--- config.mk ---
export PLATFORM = ihp-sg13g2
export DESIGN_NAME = commit_stream_monitor
export DESIGN_NICKNAME = d
export VERILOG_FILES = /design/src/rtl/commit_stream_monitor.sv
export SDC_FILE = /design/constraint.sdc
export NUM_CORES = 1
export LEC_CHECK = 0
export ABC_CLOCK_PERIOD_IN_PS = 3220
export BUFFER_PORTS_ARGS = -buffer_cell sg13g2_buf_2
export CAP_MARGIN = 20
export CORE_MARGIN = 20
export CORE_UTILIZATION = 62
export DETAILED_ROUTE_END_ITERATION = 16
export GPL_ROUTABILITY_DRIVEN = 0
export PLACE_DENSITY = 0.89
export SYNTH_ARGS = -nofsm -noshare
export SYNTH_HDL_FRONTEND = slang
export SYNTH_SLANG_ARGS = --single-unit
--- constraint.sdc ---
create_clock -name clk -period 3.22 [get_ports clk]
set_input_delay 0.322 -clock clk [delete_from_list [all_inputs] [get_ports clk]]
set_output_delay 0.322 -clock clk [all_outputs]
set_load 0.01 [all_outputs]
--- src/rtl/commit_stream_monitor.sv ---
// commit_stream_monitor
// Retirement monitor that watches the processor commit stream. Checks that
// commits arrive in order, packed from lane 0, with ROB ids wrapping at NO_ROB;
// counts retirements, raises done after NO_INSTR retirements and trips a
// watchdog after TIMEOUT_CYCLES consecutive commit-free cycles.
//
// Ports:
//   clk, rst         clock, synchronous active-high reset
//   enable           start monitoring (sampled in IDLE only)
//   flush            pipeline flush: drop id sync, restart watchdog
//   commit_valid     per-lane commit strobe, lane 0 oldest
//   commit_rob_id    packed lane ids, lane i at [i*ROB_W +: ROB_W]
//   state            0=IDLE 1=RUN 2=DONE 3=FAIL
//   retired_count    instructions retired while in RUN (saturating)
//   expected_rob_id  next id expected on lane 0
//   cycle_count      cycles spent in RUN (saturating)
//   order_error      sticky: lane id mismatch
//   gap_error        sticky: non-contiguous commit mask
//   timeout          sticky: watchdog expired
//   first_err_cycle  cycle_count at the first error
//   done             level, state == DONE
//   done_pulse       one-cycle pulse on entry to DONE
module commit_stream_monitor #(
    parameter int unsigned ISSUE_WIDTH    = 3,
    parameter int unsigned NO_ROB         = 48,
    parameter int unsigned NO_INSTR       = 33,
    parameter int unsigned TIMEOUT_CYCLES = 1024,
    parameter int unsigned ROB_W          = $clog2(NO_ROB)
) (
    input  logic                         clk,
    input  logic                         rst,
    input  logic                         enable,
    input  logic                         flush,
    input  logic [ISSUE_WIDTH-1:0]       commit_valid,
    input  logic [ISSUE_WIDTH*ROB_W-1:0] commit_rob_id,
    output logic [1:0]                   state,
    output logic [31:0]                  retired_count,
    output logic [ROB_W-1:0]             expected_rob_id,
    output logic [31:0]                  cycle_count,
    output logic                         order_error,
    output logic                         gap_error,
    output logic                         timeout,
    output logic [31:0]                  first_err_cycle,
    output logic                         done,
    output logic                         done_pulse
);

    localparam int unsigned CNT_W  = 32;
    localparam int unsigned LANE_W = $clog2(ISSUE_WIDTH + 1);
    localparam int unsigned SUM_W  = ROB_W + LANE_W;
    localparam int unsigned IDLE_W = $clog2(TIMEOUT_CYCLES + 1);

    typedef enum logic [1:0] {
        S_IDLE = 2'd0,
        S_RUN  = 2'd1,
        S_DONE = 2'd2,
        S_FAIL = 2'd3
    } state_t;

    state_t              state_q, state_d;
    logic                synced_q, synced_d;
    logic [IDLE_W-1:0]   idle_q, idle_d;
    logic [CNT_W-1:0]    retired_d, cycle_d, first_err_d;
    logic [ROB_W-1:0]    exp_d;
    logic                order_d, gap_d, timeout_d, done_d, done_pulse_d;

    logic [LANE_W-1:0]   n_valid;
    logic                hole;
    logic                gap_hit;
    logic                ord_hit;
    logic                tmo_hit;
    logic [ROB_W-1:0]    base_id;
    logic [ROB_W-1:0]    next_base;
    logic [CNT_W:0]      retired_sum;
    logic [CNT_W-1:0]    retired_sat;
    logic [CNT_W-1:0]    cycle_sat;
    logic [IDLE_W-1:0]   idle_inc;
    logic                reach_done;

    // (b + k) mod NO_ROB by a single compare-and-subtract; k < NO_ROB
    function automatic logic [ROB_W-1:0] wrap_add(input logic [ROB_W-1:0] b,
                                                  input logic [LANE_W-1:0] k);
        logic [SUM_W-1:0] sum;
        sum = SUM_W'(b) + SUM_W'(k);
        if (sum >= SUM_W'(NO_ROB)) begin
            sum = sum - SUM_W'(NO_ROB);
        end
        return ROB_W'(sum);
    endfunction

    // Per-cycle checks of the commit bundle against the expected id sequence
    always_comb begin
        n_valid = '0;
        hole    = 1'b0;
        gap_hit = 1'b0;
        ord_hit = 1'b0;
        // Unsynced: lane 0 defines the base, so the first commit self-syncs
        base_id = synced_q ? expected_rob_id : commit_rob_id[ROB_W-1:0];
        for (int unsigned i = 0; i < ISSUE_WIDTH; i++) begin
            if (commit_valid[i]) begin
                n_valid = n_valid + LANE_W'(1);
                if (hole) begin
                    gap_hit = 1'b1;
                end
                if (commit_rob_id[i*ROB_W +: ROB_W] != wrap_add(base_id, LANE_W'(i))) begin
                    ord_hit = 1'b1;
                end
            end else begin
                hole = 1'b1;
            end
        end
        next_base   = wrap_add(base_id, n_valid);
        retired_sum = {1'b0, retired_count} + (CNT_W + 1)'(n_valid);
        retired_sat = retired_sum[CNT_W] ? '1 : retired_sum[CNT_W-1:0];
        cycle_sat   = (cycle_count == '1) ? cycle_count : cycle_count + CNT_W'(1);
        idle_inc    = idle_q + IDLE_W'(1);
        // A flush restarts the watchdog, so it cannot expire in that cycle
        tmo_hit     = (n_valid == '0) && !flush && (idle_inc == IDLE_W'(TIMEOUT_CYCLES));
        reach_done  = (retired_sum >= (CNT_W + 1)'(NO_INSTR));
    end

    // Next-state and next-output logic
    always_comb begin
        state_d      = state_q;
        synced_d     = synced_q;
        idle_d       = idle_q;
        retired_d    = retired_count;
        exp_d        = expected_rob_id;
        cycle_d      = cycle_count;
        order_d      = order_error;
        gap_d        = gap_error;
        timeout_d    = timeout;
        first_err_d  = first_err_cycle;
        done_pulse_d = 1'b0;

        case (state_q)
            S_IDLE: begin
                synced_d    = 1'b0;
                idle_d      = '0;
                retired_d   = '0;
                exp_d       = '0;
                cycle_d     = '0;
                order_d     = 1'b0;
                gap_d       = 1'b0;
                timeout_d   = 1'b0;
                first_err_d = '0;
                if (enable) begin
                    state_d = S_RUN;
                end
            end
            S_RUN: begin
                cycle_d = cycle_sat;
                if (gap_hit || ord_hit || tmo_hit) begin
                    // Flags are clear in RUN, so this is always the first error
                    gap_d       = gap_hit;
                    order_d     = ord_hit;
                    timeout_d   = tmo_hit;
                    first_err_d = cycle_count;
                    state_d     = S_FAIL;
                end else if (n_valid != '0) begin
                    retired_d = retired_sat;
                    exp_d     = next_base;
                    synced_d  = 1'b1;
                    idle_d    = '0;
                    if (reach_done) begin
                        state_d      = S_DONE;
                        done_pulse_d = 1'b1;
                    end
                end else begin
                    idle_d = idle_inc;
                end
                // Commit above was checked against the old sync; flush wins after
                if (flush) begin
                    synced_d = 1'b0;
                    idle_d   = '0;
                end
            end
            default: begin
                // DONE and FAIL are absorbing with everything frozen
            end
        endcase

        done_d = (state_d == S_DONE);
    end

    // State and output registers
    always_ff @(posedge clk) begin
        if (rst) begin
            state_q         <= S_IDLE;
            synced_q        <= 1'b0;
            idle_q          <= '0;
            retired_count   <= '0;
            expected_rob_id <= '0;
            cycle_count     <= '0;
            order_error     <= 1'b0;
            gap_error       <= 1'b0;
            timeout         <= 1'b0;
            first_err_cycle <= '0;
            done            <= 1'b0;
            done_pulse      <= 1'b0;
        end else begin
            state_q         <= state_d;
            synced_q        <= synced_d;
            idle_q          <= idle_d;
            retired_count   <= retired_d;
            expected_rob_id <= exp_d;
            cycle_count     <= cycle_d;
            order_error     <= order_d;
            gap_error       <= gap_d;
            timeout         <= timeout_d;
            first_err_cycle <= first_err_d;
            done            <= done_d;
            done_pulse      <= done_pulse_d;
        end
    end

    assign state = state_q;

endmodule

--- ihp-sg13g2_excerpts/config.mk ---
# Some lines of ihp-sg13g2/config.mk
# A value set with ?= is a default, which the design's own settings replace.
export DONT_USE_CELLS += \
sg13g2_lgcp_1 \
sg13g2_sighold \
sg13g2_slgcp_1 \
sg13g2_dfrbp_2
export MIN_ROUTING_LAYER    ?= Metal2
export MAX_ROUTING_LAYER    ?= Metal5
--- ihp-sg13g2_excerpts/tech.lef ---
# Some lines of ihp-sg13g2/lef/sg13g2_tech.lef
LAYER Metal2
  TYPE ROUTING ;
  DIRECTION VERTICAL ;
  PITCH 0.48 ;
  WIDTH 0.20 ;
END Metal2
LAYER Metal3
  TYPE ROUTING ;
  DIRECTION HORIZONTAL ;
  PITCH 0.42 ;
  WIDTH 0.20 ;
END Metal3
LAYER Metal4
  TYPE ROUTING ;
  DIRECTION VERTICAL ;
  PITCH 0.48 ;
  WIDTH 0.20 ;
END Metal4
LAYER Metal5
  TYPE ROUTING ;
  DIRECTION HORIZONTAL ;
  PITCH 0.42 ;
  WIDTH 0.20 ;
END Metal5
# Some lines of ihp-sg13g2/lef/sg13g2_stdcell.lef
SITE CoreSite
  CLASS CORE ;
  SIZE 0.48 BY 3.78 ;
END CoreSite
--- ihp-sg13g2_excerpts/setRC.tcl ---
# Some lines of ihp-sg13g2/setRC.tcl
# kohm/um and pF/um, for estimates until the routed wires are extracted.
set_layer_rc -layer Metal2 -resistance 2.53519E-03 -capacitance 1.69121E-04
set_layer_rc -layer Metal3 -resistance 1.54329E-03 -capacitance 1.82832E-04
set_layer_rc -layer Metal4 -resistance 6.31424E-04 -capacitance 1.66454E-04
set_layer_rc -layer Metal5 -resistance 6.84051E-04 -capacitance 8.57431E-05
set_wire_rc -signal -resistance 2.07259E-03 -capacitance 1.73072E-04
set_wire_rc -clock -resistance 2.48603E-03 -capacitance 1.44812E-04
--- ihp-sg13g2_excerpts/cells.lib ---
/* Excerpt of the cell library that the flow read, with its values unchanged. Cells: for some kinds
   of gate, the type with the most total area after synthesis of run 1. It also covers part of the
   worst setup path after synthesis of run 1. Delay tables are given for some arcs of that path, cut
   to the rows and columns near its slews and loads. Everything else is left out. */
/* ihp-sg13g2/lib/sg13g2_stdcell_typ_1p20V_25C.lib */
library (sg13g2_stdcell_typ_1p20V_25C) {
  delay_model : table_lookup;
  capacitive_load_unit (1,pf);
  leakage_power_unit : "1pW";
  time_unit : "1ns";
  voltage_unit : "1V";
  nom_temperature : 25;
  nom_voltage : 1.2;
  operating_conditions (sg13g2_stdcell_typ_1p20V_25C) {
    process : 1;
    temperature : 25;
    voltage : 1.2;
  }
  lu_table_template (TIMING_DELAY_7x7ds1) {
    variable_1 : input_net_transition;
    variable_2 : total_output_net_capacitance;
  }
  cell (sg13g2_a21oi_1) {
    area : 9.072;
    cell_leakage_power : 114.477;
    pin (Y) {
      direction : "output";
      function : "!((A1*A2)+B1)";
    }
    pin (A1) {
      direction : "input";
      capacitance : 0.00301392;
    }
    pin (A2) {
      direction : "input";
      capacitance : 0.00304949;
    }
    pin (B1) {
      direction : "input";
      capacitance : 0.00287829;
    }
  }
  cell (sg13g2_and4_2) {
    area : 16.3296;
    pin (X) {
      direction : "output";
      function : "(A*B*C*D)";
      timing () {
        related_pin : "D";
        timing_sense : positive_unate;
        timing_type : combinational;
        cell_rise (TIMING_DELAY_7x7ds1) {
          index_1 ("0.0186, 0.0966, 0.174");
          index_2 ("0.001, 0.0468");
          values ( \
            "0.16799, 0.266941", \
            "0.1966, 0.295924", \
            "0.218312, 0.318436" \
          );
        }
      }
    }
    pin (A) {
      direction : "input";
      capacitance : 0.00237367;
    }
    pin (B) {
      direction : "input";
      capacitance : 0.00249258;
    }
    pin (C) {
      direction : "input";
      capacitance : 0.00249039;
    }
    pin (D) {
      direction : "input";
      capacitance : 0.0024971;
    }
  }
  cell (sg13g2_buf_16) {
    area : 45.36;
    pin (X) {
      direction : "output";
      function : "A";
      timing () {
        related_pin : "A";
        timing_sense : positive_unate;
        timing_type : combinational;
        cell_rise (TIMING_DELAY_7x7ds1) {
          index_1 ("0.0186, 0.0966");
          index_2 ("0.001, 0.3744");
          values ( \
            "0.0559696, 0.129942", \
            "0.09361, 0.168776" \
          );
        }
      }
    }
    pin (A) {
      direction : "input";
      capacitance : 0.0170499;
    }
  }
  cell (sg13g2_dfrbpq_1) {
    area : 48.9888;
    cell_leakage_power : 510.516;
    pin (Q) {
      direction : "output";
      function : "IQ";
      timing () {
        related_pin : "CLK";
        timing_sense : non_unate;
        timing_type : rising_edge;
        cell_rise (TIMING_DELAY_7x7ds1) {
          index_1 ("0.0186, 0.0966");
          index_2 ("0.001, 0.0234, 0.039");
          values ( \
            "0.156312, 0.221556, 0.264872", \
            "0.193883, 0.259702, 0.303134" \
          );
        }
      }
    }
    pin (CLK) {
      direction : "input";
      capacitance : 0.00276968;
    }
    pin (D) {
      direction : "input";
      capacitance : 0.00141962;
    }
    pin (RESET_B) {
      direction : "input";
      capacitance : 0.00508666;
    }
    ff (IQ,IQN) {
      clear : "RESET_B'";
      clocked_on : "CLK";
      next_state : "D";
    }
  }
  cell (sg13g2_nand4_1) {
    area : 10.8864;
    pin (Y) {
      direction : "output";
      function : "!(A*B*C*D)";
      timing () {
        related_pin : "D";
        timing_sense : negative_unate;
        timing_type : combinational;
        cell_fall (TIMING_DELAY_7x7ds1) {
          index_1 ("0.0186, 0.0966");
          index_2 ("0.001, 0.0234");
          values ( \
            "0.0829563, 0.26089", \
            "0.108794, 0.289985" \
          );
        }
      }
    }
    pin (A) {
      direction : "input";
      capacitance : 0.00287103;
    }
    pin (B) {
      direction : "input";
      capacitance : 0.00301034;
    }
    pin (C) {
      direction : "input";
      capacitance : 0.00302907;
    }
    pin (D) {
      direction : "input";
      capacitance : 0.00299934;
    }
  }
  cell (sg13g2_nor2_1) {
    area : 7.2576;
    cell_leakage_power : 82.9235;
    pin (Y) {
      direction : "output";
      function : "!(A+B)";
    }
    pin (A) {
      direction : "input";
      capacitance : 0.00304068;
    }
    pin (B) {
      direction : "input";
      capacitance : 0.00291906;
    }
  }
  cell (sg13g2_o21ai_1) {
    area : 9.072;
    cell_leakage_power : 126.64;
    pin (Y) {
      direction : "output";
      function : "!((A1+A2)*B1)";
    }
    pin (A1) {
      direction : "input";
      capacitance : 0.00337155;
    }
    pin (A2) {
      direction : "input";
      capacitance : 0.0033406;
    }
    pin (B1) {
      direction : "input";
      capacitance : 0.00320963;
    }
  }
}
# Cells and area after synthesis of run 1, for the excerpt's cell types
# synth_cells_by_type
cell,n,total_area_um2
dfrbpq_1,121,5927.6
o21ai_1,118,1070.5
a21oi_1,100,907.2
nor2_1,86,624.2
nand4_1,17,185.1
buf_16,2,90.7
and4_2,1,16.3
other types (30),513,5091.4
total,958,13913.0

# Cell delays on the worst setup path before layout of run 1
# No wires, ideal clock.
# synth_path_start
path_type,register to register
launch_clk_at_ns,0.0000
# synth_arcs
cell,arc,edges,input_transition_ns,fanout,load_cap_pF,cell_delay_ns
dfrbpq_1,CLK->Q,rise->rise,0.0000,2,0.0187,0.1988
buf_8,A->X,rise->rise,0.0851,6,0.0175,0.0947
and2_2,B->X,rise->rise,0.0254,1,0.0087,0.1024
buf_8,A->X,rise->rise,0.0394,7,0.0197,0.0733
and4_2,D->X,rise->rise,0.0244,3,0.0088,0.1870
nand4_1,D->Y,rise->fall,0.0540,1,0.0058,0.1334
nor3_2,A->Y,fall->rise,0.1137,4,0.0123,0.1495
nand3_1,C->Y,rise->fall,0.1198,4,0.0141,0.1720
nor3_2,C->Y,fall->rise,0.1471,6,0.0181,0.1625
and3_1,C->X,rise->rise,0.1621,1,0.0087,0.1762
buf_8,A->X,rise->rise,0.0554,10,0.0598,0.0969
buf_16,A->X,rise->rise,0.0442,10,0.0346,0.0750
o21ai_1,A1->Y,rise->fall,0.0238,1,0.0031,0.0572
o21ai_1,B1->Y,fall->rise,0.0392,1,0.0014,0.0340
# synth_path_end
arrival_time_ns,1.7128
required_ns,3.0922
slack_ns,1.3794

==> results of run 1 <==
[critical path: stages (launching register included)]
cell and delay, ns:
dfrbpq_1 0.24, mux2_1 0.18, buf_1 0.16, buf_1 0.17, nor2b_1 0.13, a22oi_1 0.07, a21o_1 0.13, a221oi_1 0.15
a21oi_1 0.15, buf_1 0.19, nor2_2 0.19, buf_1 0.21, buf_2 0.15, buf_1 0.15, a21oi_1 0.10, o21ai_1 0.10
[sequential cells by signal (all words and copies together) (netlist names)]
| signal | count |
|---|---|
| cycle_count | 32 |
| done | 1 |
| done_pulse | 1 |
| expected_rob_id | 6 |
| first_err_cycle | 32 |
| gap_error | 1 |
| idle_q | 11 |
| order_error | 1 |
| retired_count | 32 |
| state | 2 |
| synced_q | 1 |
| timeout | 1 |
[power by group]
group / switching [mW] / internal [mW]
clock: 0.603 / 1.48
sequential: 0.00975 / 2.05
combinational: 0.183 / 0.0949
total: 0.796 / 3.62
[kinds of logic (layout without fill, tap and decap cells)]
kind of cell              count (synthesis)  count (layout)  share of synthesized area
xor gates and xnor gates                 21              21                    0.02191
buffers and inverters                   179             343                     0.1076
other                                     1             121                  0.0005216
AOI/OAI and AO/OA                       284             284                     0.1976
DFF                                     121             121                     0.4260
and+or+nand+nor                         333             333                     0.2216
muxes                                    19              19                    0.02478
[cell usage after synthesis (all sizes together), types with 6 or more instances]
master    n
and2     24
a21o     19
inv      89
nor4     15
nand2    53
or4       9
xnor2    11
o21ai   118
a22oi    42
or2       6
nand3b   11
nor2b    11
xor2     10
nand2b   12
and3      7
a21oi   100
nor3     23
mux2     19
buf      90
nor2     88
nand4    17
dfrbpq  121
nand3    42
and4     12
[layer usage]
metal   routed length (um)  track usage  vias up  share of wire
Metal1                   -            -     3828              -
Metal5                  14            0        -        0.00046
Metal2               16010       0.2945     3469           0.52
Metal4                1388     0.002102        3          0.045
Metal3               13200       0.1691      276           0.43
[metrics by stage]
step	utilization	cells
after floorplan	-	1078
after global placement	0.7209	1186
after detailed placement	0.7209	1186
after CTS	0.7928	1242
after global routing	0.7928	1242
final	0.7928	1242
[path summary, 6_finish.rpt]
path	end	slack, ns	cells past startpoint
max	retired_count[10]$_SDFFE_PP0P_	0.58	15
min	cycle_count[31]$_SDFFE_PP0P_	0.20	4
max reg2reg	retired_count[10]$_SDFFE_PP0P_	0.58	15
min reg2reg	order_error$_SDFFE_PP0P_	0.30	2
[cell type report]
cell class	count	share of cell area
multi-input combinational	657	0.3814
sequential	121	0.3487
timing repair buffer	198	0.09905
clock buffer	49	0.08848
tie	121	0.05166
inverter	89	0.02850
clock inverter	7	0.002241
==> flow_summary.yaml, run 1 <==
final_layout:
  postLayoutCellArea_um2: 17000
  area_growth_pct: 22.17
  n_antenna_cell: 0
  filler_cell_count: 939
  multi_input_area_um2: 6483
  register_area_um2: 5928
  final_common_cell: "buf_2"
  fin_nets: 1262
  fraction_of_final_layout_cells_with_drive_strength_greater_than_1: 0.1586
  final_cell_mix: "buf_2, dfrbpq_1, tiehi"
logic_synthesis:
  syn_inst_count: 958
  yosys.area.top_type: "dfrbpq_1"
  synth_ff_type: "dfrbpq_1"
  synth_seq_area_share: 0.4260
  synthesis.yosys.warnings: 1
  average_instance_area_after_synthesis_um2: 14.52
  synth_top_area_frac: 0.4260
  post_synth_main_area_contributors: "dfrbpq_1, o21ai_1, a21oi_1"
  yosys.cell_types.count: 37
  synth.cell_area_um2: 13910
  synth-seq-cells: 121
floorplan:
  chipHeight_um: 189.8
  i_o_pin_total: 134
  die_x_um: 189.8
  core-area_um2: 21440
  rows: 38
  die_area_um2: 36030
  initial_core_util: 0.6489
  tapcell.inserted: 0
routing:
  drt-pass1-iter-count: 4
  drt_iter0_markers: 551
  routed_wire_length_per_instance_um: 24.64
  route.antenna.remaining_nets: 0
  route.vias.total: 7576
  drc: 0
  vias_per_cell: 6.100
  total_wirelength_um: 30610
worst_setup_path:
  cp.arrival_ns: 2.87
  required_ns: 3.45
  worstSetupStartpointType: "flip-flop"
  timing.critical_path.from: "synced_q$_SDFFE_PP0P_"
  rr_startpoint: "synced_q$_SDFFE_PP0P_"
  critPathKind: "flip-flop to flip-flop"
  worstSetupEndpointType: "flip-flop"
  crit_path_max_fanout: 8
hold_path:
  worstHoldStart: "rst"
  worstHoldPathType: "input port to flip-flop"
pwr:
  power.density_cell_area_nw_per_um2: 259.9
  max-vdd-ir-drop_mv: 2.829
  leakagePower_nw: 383.8
  finalPower_mw: 4.419
timing:
  pins_over_their_fanout_limit: 1
  fin_crit_sh: 0.8197
  achievable-frequency_mhz: 378.9
  worst_hold_slack_ns: 0.2004
  rsz0062_at_grt: "false"
  setup-violations-final: 0
  hold_violations: 0
  worst-slew-pin-transition_ns: 0.5696
  final.min_clock_period_ns: 2.640
  final-max-slew-violation-count: 0
  clock_skew_ns: 0.007467
  finalSetupTns_ns: 0
  final.setup.worst_slack_ns: 0.5804
  max_slew_margin: 0.7728
placed_design:
  placed_cell_areas_um2: 15460
  dp_slack_ns: 0.5707
  number_of_input_and_output_port_buffers_inserted: 133
  hpwlAfterDp_um: 22800
clocking:
  insertion_delay_ns: 0.37
  worst_setup_hold_path_clk_slew_ns: 0.03
  cts_setup_buffers: 0
  ctsHtreeMaxLevel: 5
  total_clock_buffers_created_by_cts: 49
  cts_hold_buffers: 0
  root_buffer: "buf_8"
  clkSinkCount: 121
  ctsResizeCount: 0
  cts_tree: "built"
  clockBufferDepth: 3
grt:
  grt_util_all_layers: 0.1128
  gr-total-overflow: 0
  number_of_global_route_vias_before_repair: 7312
  wire_length_of_the_first_global_routing_pass_um: 47970
  grt_max_degree: 17
  antenna_found_initial: 0
flow_run:
  max-cap-violations: 0
outcome:
  status: "complete, but fails checks"
  violations: "fanout limit"
Power figures use the tool's default switching activity.
==> inputs of run 2 (changes only) <==
--- a/config.mk
+++ b/config.mk
@@ -5,14 +5,14 @@
 export SDC_FILE = /design/constraint.sdc
 export NUM_CORES = 1
 export LEC_CHECK = 0
-export ABC_CLOCK_PERIOD_IN_PS = 3220
+export ABC_CLOCK_PERIOD_IN_PS = 2300
 export BUFFER_PORTS_ARGS = -buffer_cell sg13g2_buf_2
 export CAP_MARGIN = 20
 export CORE_MARGIN = 20
-export CORE_UTILIZATION = 62
+export CORE_UTILIZATION = 52
 export DETAILED_ROUTE_END_ITERATION = 16
 export GPL_ROUTABILITY_DRIVEN = 0
-export PLACE_DENSITY = 0.89
+export PLACE_DENSITY = 0.79
 export SYNTH_ARGS = -nofsm -noshare
 export SYNTH_HDL_FRONTEND = slang
 export SYNTH_SLANG_ARGS = --single-unit
==> constraint.sdc (replaced) <==
create_clock -name clk -period 2.3 [get_ports clk]
set_input_delay 0.23 -clock clk [delete_from_list [all_inputs] [get_ports clk]]
set_output_delay 0.23 -clock clk [all_outputs]
set_load 0.01 [all_outputs]
==> run 2 against run 1 <==
Compared with the run above: the flow still finishes with violations (fanout limit); clock-buffer cell count unchanged; worst hold slack worse by 0.039 ns; core utilization down 13 points; critical path type unchanged; flip-flop and latch count unchanged; first-iteration DRC count fell by 30%; routed wire length increased by 0.91%; worst setup slack lost 0.46 ns.
==> flow_summary.yaml, run 2 (same netlist as run 1, synthesis figures left out) <==
routing:
  drc: 0
  total_wirelength_um: 30880
  vias_per_cell: 5.931
  drt_iter0_markers: 383
  drt-pass1-iter-count: 5
  route.antenna.remaining_nets: 0
  route.vias.total: 7503
  routed_wire_length_per_instance_um: 24.41
placed_design:
  placed_cell_areas_um2: 15620
  dp_slack_ns: 0.07535
  hpwlAfterDp_um: 23310
  number_of_input_and_output_port_buffers_inserted: 133
pwr:
  power.density_cell_area_nw_per_um2: 359.0
  leakagePower_nw: 648.5
  finalPower_mw: 6.197
  max-vdd-ir-drop_mv: 6.035
worst_setup_path:
  rr_startpoint: "synced_q$_SDFFE_PP0P_"
  crit_chain: "buf_1, and4_1, a21o_2, nand3_1, a21o_1, a221oi_1, a21oi_2, buf_1, nor2_2, buf_2, buf_1, a21oi_1, o21ai_1"
  crit_slowest_cell: "a221oi_1"
  cp.arrival_ns: 2.41
  timing.critical_path.from: "synced_q$_SDFFE_PP0P_"
  critPathKind: "flip-flop to flip-flop"
  crit_path_max_fanout: 8
  crit_top_cell: "buf_1"
  worstSetupEndpointType: "flip-flop"
  required_ns: 2.53
  cp_peak_stage_delay_ns: 0.25
  worstSetupStartpointType: "flip-flop"
grt:
  antenna_found_initial: 0
  grt_util_all_layers: 0.09747
  number_of_global_route_vias_before_repair: 7312
  grt_max_degree: 17
  wire_length_of_the_first_global_routing_pass_um: 48110
  gr-total-overflow: 0
floorplan:
  tapcell.inserted: 0
  core-area_um2: 25910
  chipHeight_um: 203.6
  die_x_um: 203.6
  i_o_pin_total: 134
  initial_core_util: 0.5370
  die_area_um2: 41440
  rows: 42
final_layout:
  fin_nets: 1285
  postLayoutCellArea_um2: 17260
  largest_registers: "cycle_count: 32 flops, first_err_cycle: 32 flops, retired_count: 32 flops"
  filler_cell_count: 1284
  area_growth_pct: 24.06
  fraction_of_final_layout_cells_with_drive_strength_greater_than_1: 0.1715
  final_cell_mix: "buf_2, dfrbpq_1, tiehi"
  n_antenna_cell: 0
  final_common_cell: "buf_2"
timing:
  achievable-frequency_mhz: 458.7
  worst_hold_slack_ns: 0.1618
  setup-violations-final: 0
  pins_over_their_fanout_limit: 1
  worst-slew-pin-transition_ns: 0.4636
  final.setup.worst_slack_ns: 0.1200
  clock_skew_ns: 0.006748
  final.min_clock_period_ns: 2.180
  hold_violations: 0
  finalSetupTns_ns: 0
  fin_crit_sh: 0.9478
  final-max-slew-violation-count: 0
  max_slew_margin: 0.8151
outcome:
  status: "complete, but fails checks"
  violations: "fanout limit"
clocking:
  clockBufferDepth: 3
  insertion_delay_ns: 0.37
  worst_setup_hold_path_clk_slew_ns: 0.03
  cts_hold_buffers: 0
  clkSinkCount: 121
  total_clock_buffers_created_by_cts: 49
  root_buffer: "buf_8"
  cts_tree: "built"
  ctsHtreeMaxLevel: 5
hold_path:
  worstHoldPathType: "input port to flip-flop"
  worstHoldStart: "rst"
flow_run:
  max-cap-violations: 0
-- run 2: worst paths after layout --
kind,to,slack (ns),cells past startpoint
setup / recovery,retired_count[15]$_SDFFE_PP0P_,0.12,13
hold / removal,state[0]$_SDFF_PP0_,0.16,3
setup reg to reg,retired_count[15]$_SDFFE_PP0P_,0.12,13
hold reg to reg,idle_q[10]$_SDFFE_PP0P_,0.28,2
-- run 2: what timing repair did --
action,CTS,global route
setup buffers,0,7
setup endpoints to repair,0,62
gates resized for setup,0,10
-- run 2: layout make-up --
cell class	instances	area [um2]	share of cell area
inverter	89	484.4	0.02806
timing repair buffer	221	1931	0.1118
clock inverter	7	38.10	0.002207
multi-input combinational	657	6499	0.3765
sequential	121	5928	0.3434
tie	121	878.2	0.05087
clock buffer	49	1504	0.08713
-- run 2: where the power goes --
group          total (mW)  internal [mW]  switching, mW
clock network        2.91           2.07          0.838
registers            2.89           2.87         0.0127
logic               0.407          0.149          0.258
-- run 2: stage by stage --
| stage | util | std cells |
|---|---|---|
| 2_1_floorplan | - | 1078 |
| 3_3_place_gp | 0.6030 | 1202 |
| 3_5_place_dp | 0.6030 | 1202 |
| 4_1_cts | 0.6625 | 1258 |
| 5_1_grt | 0.6662 | 1265 |
| 6_report | 0.6662 | 1265 |
-- run 2: per-layer routing --
metal / vias to the layer above / wire length (um) / track usage
Metal2: 3407 / 16140 / 0.2446
Metal1: 3893 / - / -
Metal5: - / 12 / 0
Metal4: 2 / 908 / 0.0002124
Metal3: 201 / 13820 / 0.1550
-- run 2: worst max-delay path: cells and delay by family, from the launching register on --
kind                   cells  cell delay, ns
buffers and inverters      4            0.56
and+or+nand+nor            3            0.39
DFF                        1            0.24
AOI/OAI and AO/OA          6            0.85
==> inputs of run 3 (changes only) <==
--- a/config.mk
+++ b/config.mk
@@ -5,6 +5,7 @@
 export SDC_FILE = /design/constraint.sdc
 export NUM_CORES = 1
 export LEC_CHECK = 0
+export ABC_AREA = 1
 export ABC_CLOCK_PERIOD_IN_PS = 2300
 export BUFFER_PORTS_ARGS = -buffer_cell sg13g2_buf_2
 export CAP_MARGIN = 20
@@ -12,7 +13,7 @@
 export CORE_UTILIZATION = 52
 export DETAILED_ROUTE_END_ITERATION = 16
 export GPL_ROUTABILITY_DRIVEN = 0
-export PLACE_DENSITY = 0.79
+export PLACE_DENSITY = 0.8
 export SYNTH_ARGS = -nofsm -noshare
 export SYNTH_HDL_FRONTEND = slang
 export SYNTH_SLANG_ARGS = --single-unit
==> run 3 against run 2 <==
Compared with the run above: the flow finishes with violations (fanout limit, setup timing); via count up 0.91%; combinational power up 14%; clock-buffer cell count unchanged; critical endpoint is now cycle_count[10]$_SDFFE_PP0P_.
==> flow_summary.yaml, run 3 <==
pwr:
  leakagePower_nw: 460.0
  p_switching_mw: 1.095
  clock_power_share: 0.461
  p_int_mw: 5.143
  power.density_cell_area_nw_per_um2: 335.1
  finalPower_mw: 6.239
  max-vdd-ir-drop_mv: 11.55
  switching_share: 0.1755
  power.sequential.fraction: 0.464
  combPwrFrac: 0.075
routing:
  drt-pass1-iter-count: 5
  drc: 0
  routed_wire_length_per_instance_um: 22.18
  vias_per_cell: 5.412
  detailroute.wirelength.metal4_um: 1289
  route.metal3.wl_um: 12310
  route.antenna.remaining_nets: 0
  detail_route.wirelength.metal2_um: 17400
  total_wirelength_um: 31040
  route.vias.total: 7571
  drt_iter0_markers: 433
worst_setup_path:
  rr_worst_depth: 25
  cp.arrival_ns: 2.92
  worstSetupEndpointType: "flip-flop"
  critPathKind: "flip-flop to flip-flop"
  r2r_slack_ns: -0.39
  timing.rr.end: "cycle_count[10]$_SDFFE_PP0P_"
  worstSetupStartpointType: "flip-flop"
  rr_startpoint: "cycle_count[2]$_SDFFE_PP0P_"
  crit_path_max_fanout: 8
  timing.critical_path.from: "cycle_count[2]$_SDFFE_PP0P_"
  required_ns: 2.54
  timing.critical_path.to: "cycle_count[10]$_SDFFE_PP0P_"
floorplan:
  tapcell.inserted: 0
  die_x_um: 196.7
  initial_core_util: 0.5398
  chipHeight_um: 196.7
  rows: 40
  die_area_um2: 38700
  core-area_um2: 23660
  i_o_pin_total: 134
final_layout:
  area_growth_pct: 45.77
  fraction_of_final_layout_cells_with_drive_strength_greater_than_1: 0.2802
  postLayoutCellArea_um2: 18620
  filler_cell_count: 992
  fin_nets: 1419
  final_common_cell: "buf_1"
  largest_registers: "cycle_count: 32 flops, first_err_cycle: 32 flops, retired_count: 32 flops"
  n_antenna_cell: 0
  fin_cells: 1399
  final_cell_mix: "buf_1, buf_2, tiehi"
  finish.utilization: 0.7869
timing:
  final.setup.worst_slack_ns: -0.3884
  final.min_clock_period_ns: 2.688
  rsz0062_at_grt: "true"
  clock_skew_ns: 0.005514
  setup-violations-final: 33
  fin_crit_sh: 1.169
  pins_over_their_fanout_limit: 1
  final-max-slew-violation-count: 0
  hold_violations: 0
  worst-slew-pin-transition_ns: 0.3264
  max_slew_margin: 0.8698
  worst_hold_slack_ns: 0.06447
  achievable-frequency_mhz: 372.0
clocking:
  clockBufferDepth: 3
  worst_setup_hold_path_clk_slew_ns: 0.02
  total_clock_buffers_created_by_cts: 49
  root_buffer: "buf_8"
  ctsHtreeMaxLevel: 5
  cts_tree: "built"
  insertion_delay_ns: 0.37
  clkSinkCount: 121
logic_synthesis:
  post_synth_main_area_contributors: "dfrbpq_1, nand2_1, nor2_1"
  yosys.cell_types.count: 30
  synth_ff_type: "dfrbpq_1"
  average_instance_area_after_synthesis_um2: 14.45
  yosys.area.top_type: "dfrbpq_1"
  synthesis.yosys.warnings: 1
  synth_commonest_cells: "nand2_1, dfrbpq_1, inv_1, nor2_1, a21oi_1"
  synth.cell_area_um2: 12770
  synth_top_area_frac: 0.4642
  synth-seq-cells: 121
  syn_inst_count: 884
  synth_seq_area_share: 0.4642
  synth.most_common_cell: "nand2_1"
placed_design:
  hpwlAfterDp_um: 22610
  number_of_input_and_output_port_buffers_inserted: 133
  cells_after_dpl: 1287
  placed_cell_areas_um2: 16170
grt:
  wire_length_of_the_first_global_routing_pass_um: 47350
  grt_util_all_layers: 0.1043
  gr-total-overflow: 0
  grt_max_degree: 17
  antenna_found_initial: 0
  number_of_global_route_vias_before_repair: 7425
hold_path:
  worstHoldPathType: "input port to flip-flop"
flow_run:
  max-cap-violations: 0
outcome:
  status: "complete, but fails checks"
  violations: "fanout limit, setup timing"
==> run 3: changes by cell type in the layout (fill, tap and decap cells not counted), moves of 41 or more <==
cell / before / now
nand2_1: 53 / 116
nand2_2: 0 / 51
a21oi_2: 2 / 46
a21oi_1: 98 / 57
buf_1: 69 / 193
o21ai_1: 118 / 31
==> run 3: layer usage <==
metal | share of wire | track usage
Metal4 | 0.042 | 0.001716
Metal3 | 0.40 | 0.1520
Metal2 | 0.56 | 0.2784
Metal5 | 0.0011 | 0
==> run 3: worst max-delay path: stages, from the launching register on <==
cell and delay [ns]:
dfrbpq_2 0.18, nand3_1 0.11, nor2_2 0.09, nand2_2 0.08, nor2_2 0.09, buf_1 0.09, nand2_2 0.05, nor3_2 0.10
nand2_2 0.07, nor2_2 0.08, nand2_2 0.07, nor2_2 0.07, nand2_2 0.07, nor2_2 0.07, nand3_1 0.11, nor3_2 0.11
nand4_1 0.18, nor3_2 0.12, nand4_1 0.17, nor3_2 0.12, nand4_1 0.14, nand2_2 0.07, buf_8 0.10, buf_8 0.10
nand2_2 0.06, a21oi_2 0.07
==> run 3: repair_timing <==
item,4_1_cts,5_1_grt
pin swaps,11,30
cloned,0,0
gates resized for setup,17,82
hold buffers,0,0
setup buffers,38,25
setup endpoints to repair,69,121
==> run 3: logic make-up after synthesis <==
| kind of cell | share of synthesized area |
|---|---|
| XOR/XNOR | 0.03296 |
| AND/OR/NAND/NOR | 0.2732 |
| AO/OA/AOI/OAI | 0.1629 |
| buffers and inverters | 0.06621 |
| other | 0.0005683 |
| flip-flops | 0.4642 |
==> run 3: worst min-delay path by stage <==
| stage | from | end | slack [ns] | cells past startpoint |
|---|---|---|---|---|
| global route | rst | timeout$_SDFFE_PP0P_ | 0.05 | 2 |
| finish | rst | gap_error$_SDFFE_PP0P_ | 0.06 | 2 |
| floorplan | idle_q[10]$_SDFFE_PP0P_ | idle_q[10]$_SDFFE_PP0P_ | 0.26 | 1 |
| global placement | idle_q[10]$_SDFFE_PP0P_ | idle_q[10]$_SDFFE_PP0P_ | 0.27 | 1 |
| CTS | rst | gap_error$_SDFFE_PP0P_ | 0.05 | 2 |
| detailed placement | idle_q[10]$_SDFFE_PP0P_ | idle_q[10]$_SDFFE_PP0P_ | 0.28 | 1 |
==> run 3: power groups by stage <==
| stage | Clock [mW] | Combinational (mW) | Sequential [mW] |
|---|---|---|---|
| finish | 2.88 | 0.466 | 2.90 |
| global route | 3.01 | 0.510 | 2.90 |
| CTS | 2.89 | 0.414 | 2.90 |
| detailed placement | 0 | 0.400 | 2.92 |
| global placement | 0 | 0.393 | 2.92 |
| floorplan | 0 | 0.230 | 2.92 |
==> run 3: final cells by class <==
class	instances	area [um2]	share of cell area
clock buffers	49	1504	0.08079
tie cells	121	878.2	0.04717
repair buffers	377	3467	0.1862
clock inverters	7	38.10	0.002047
inverters	94	549.8	0.02953
flip-flops and latches	121	5937	0.3189
multi-input cells	630	6243	0.3353
==> run 3: metrics by stage <==
| stage | setup WS (ns) | setup TNS, ns |
|---|---|---|
| floorplan | -0.2919 | -10.42 |
| finish | -0.3884 | -11.06 |
| CTS | -0.2319 | -6.390 |
| detailed placement | -0.3151 | -15.72 |
| global route | -0.6080 | -26.46 |
| global placement | -0.2160 | -8.110 |
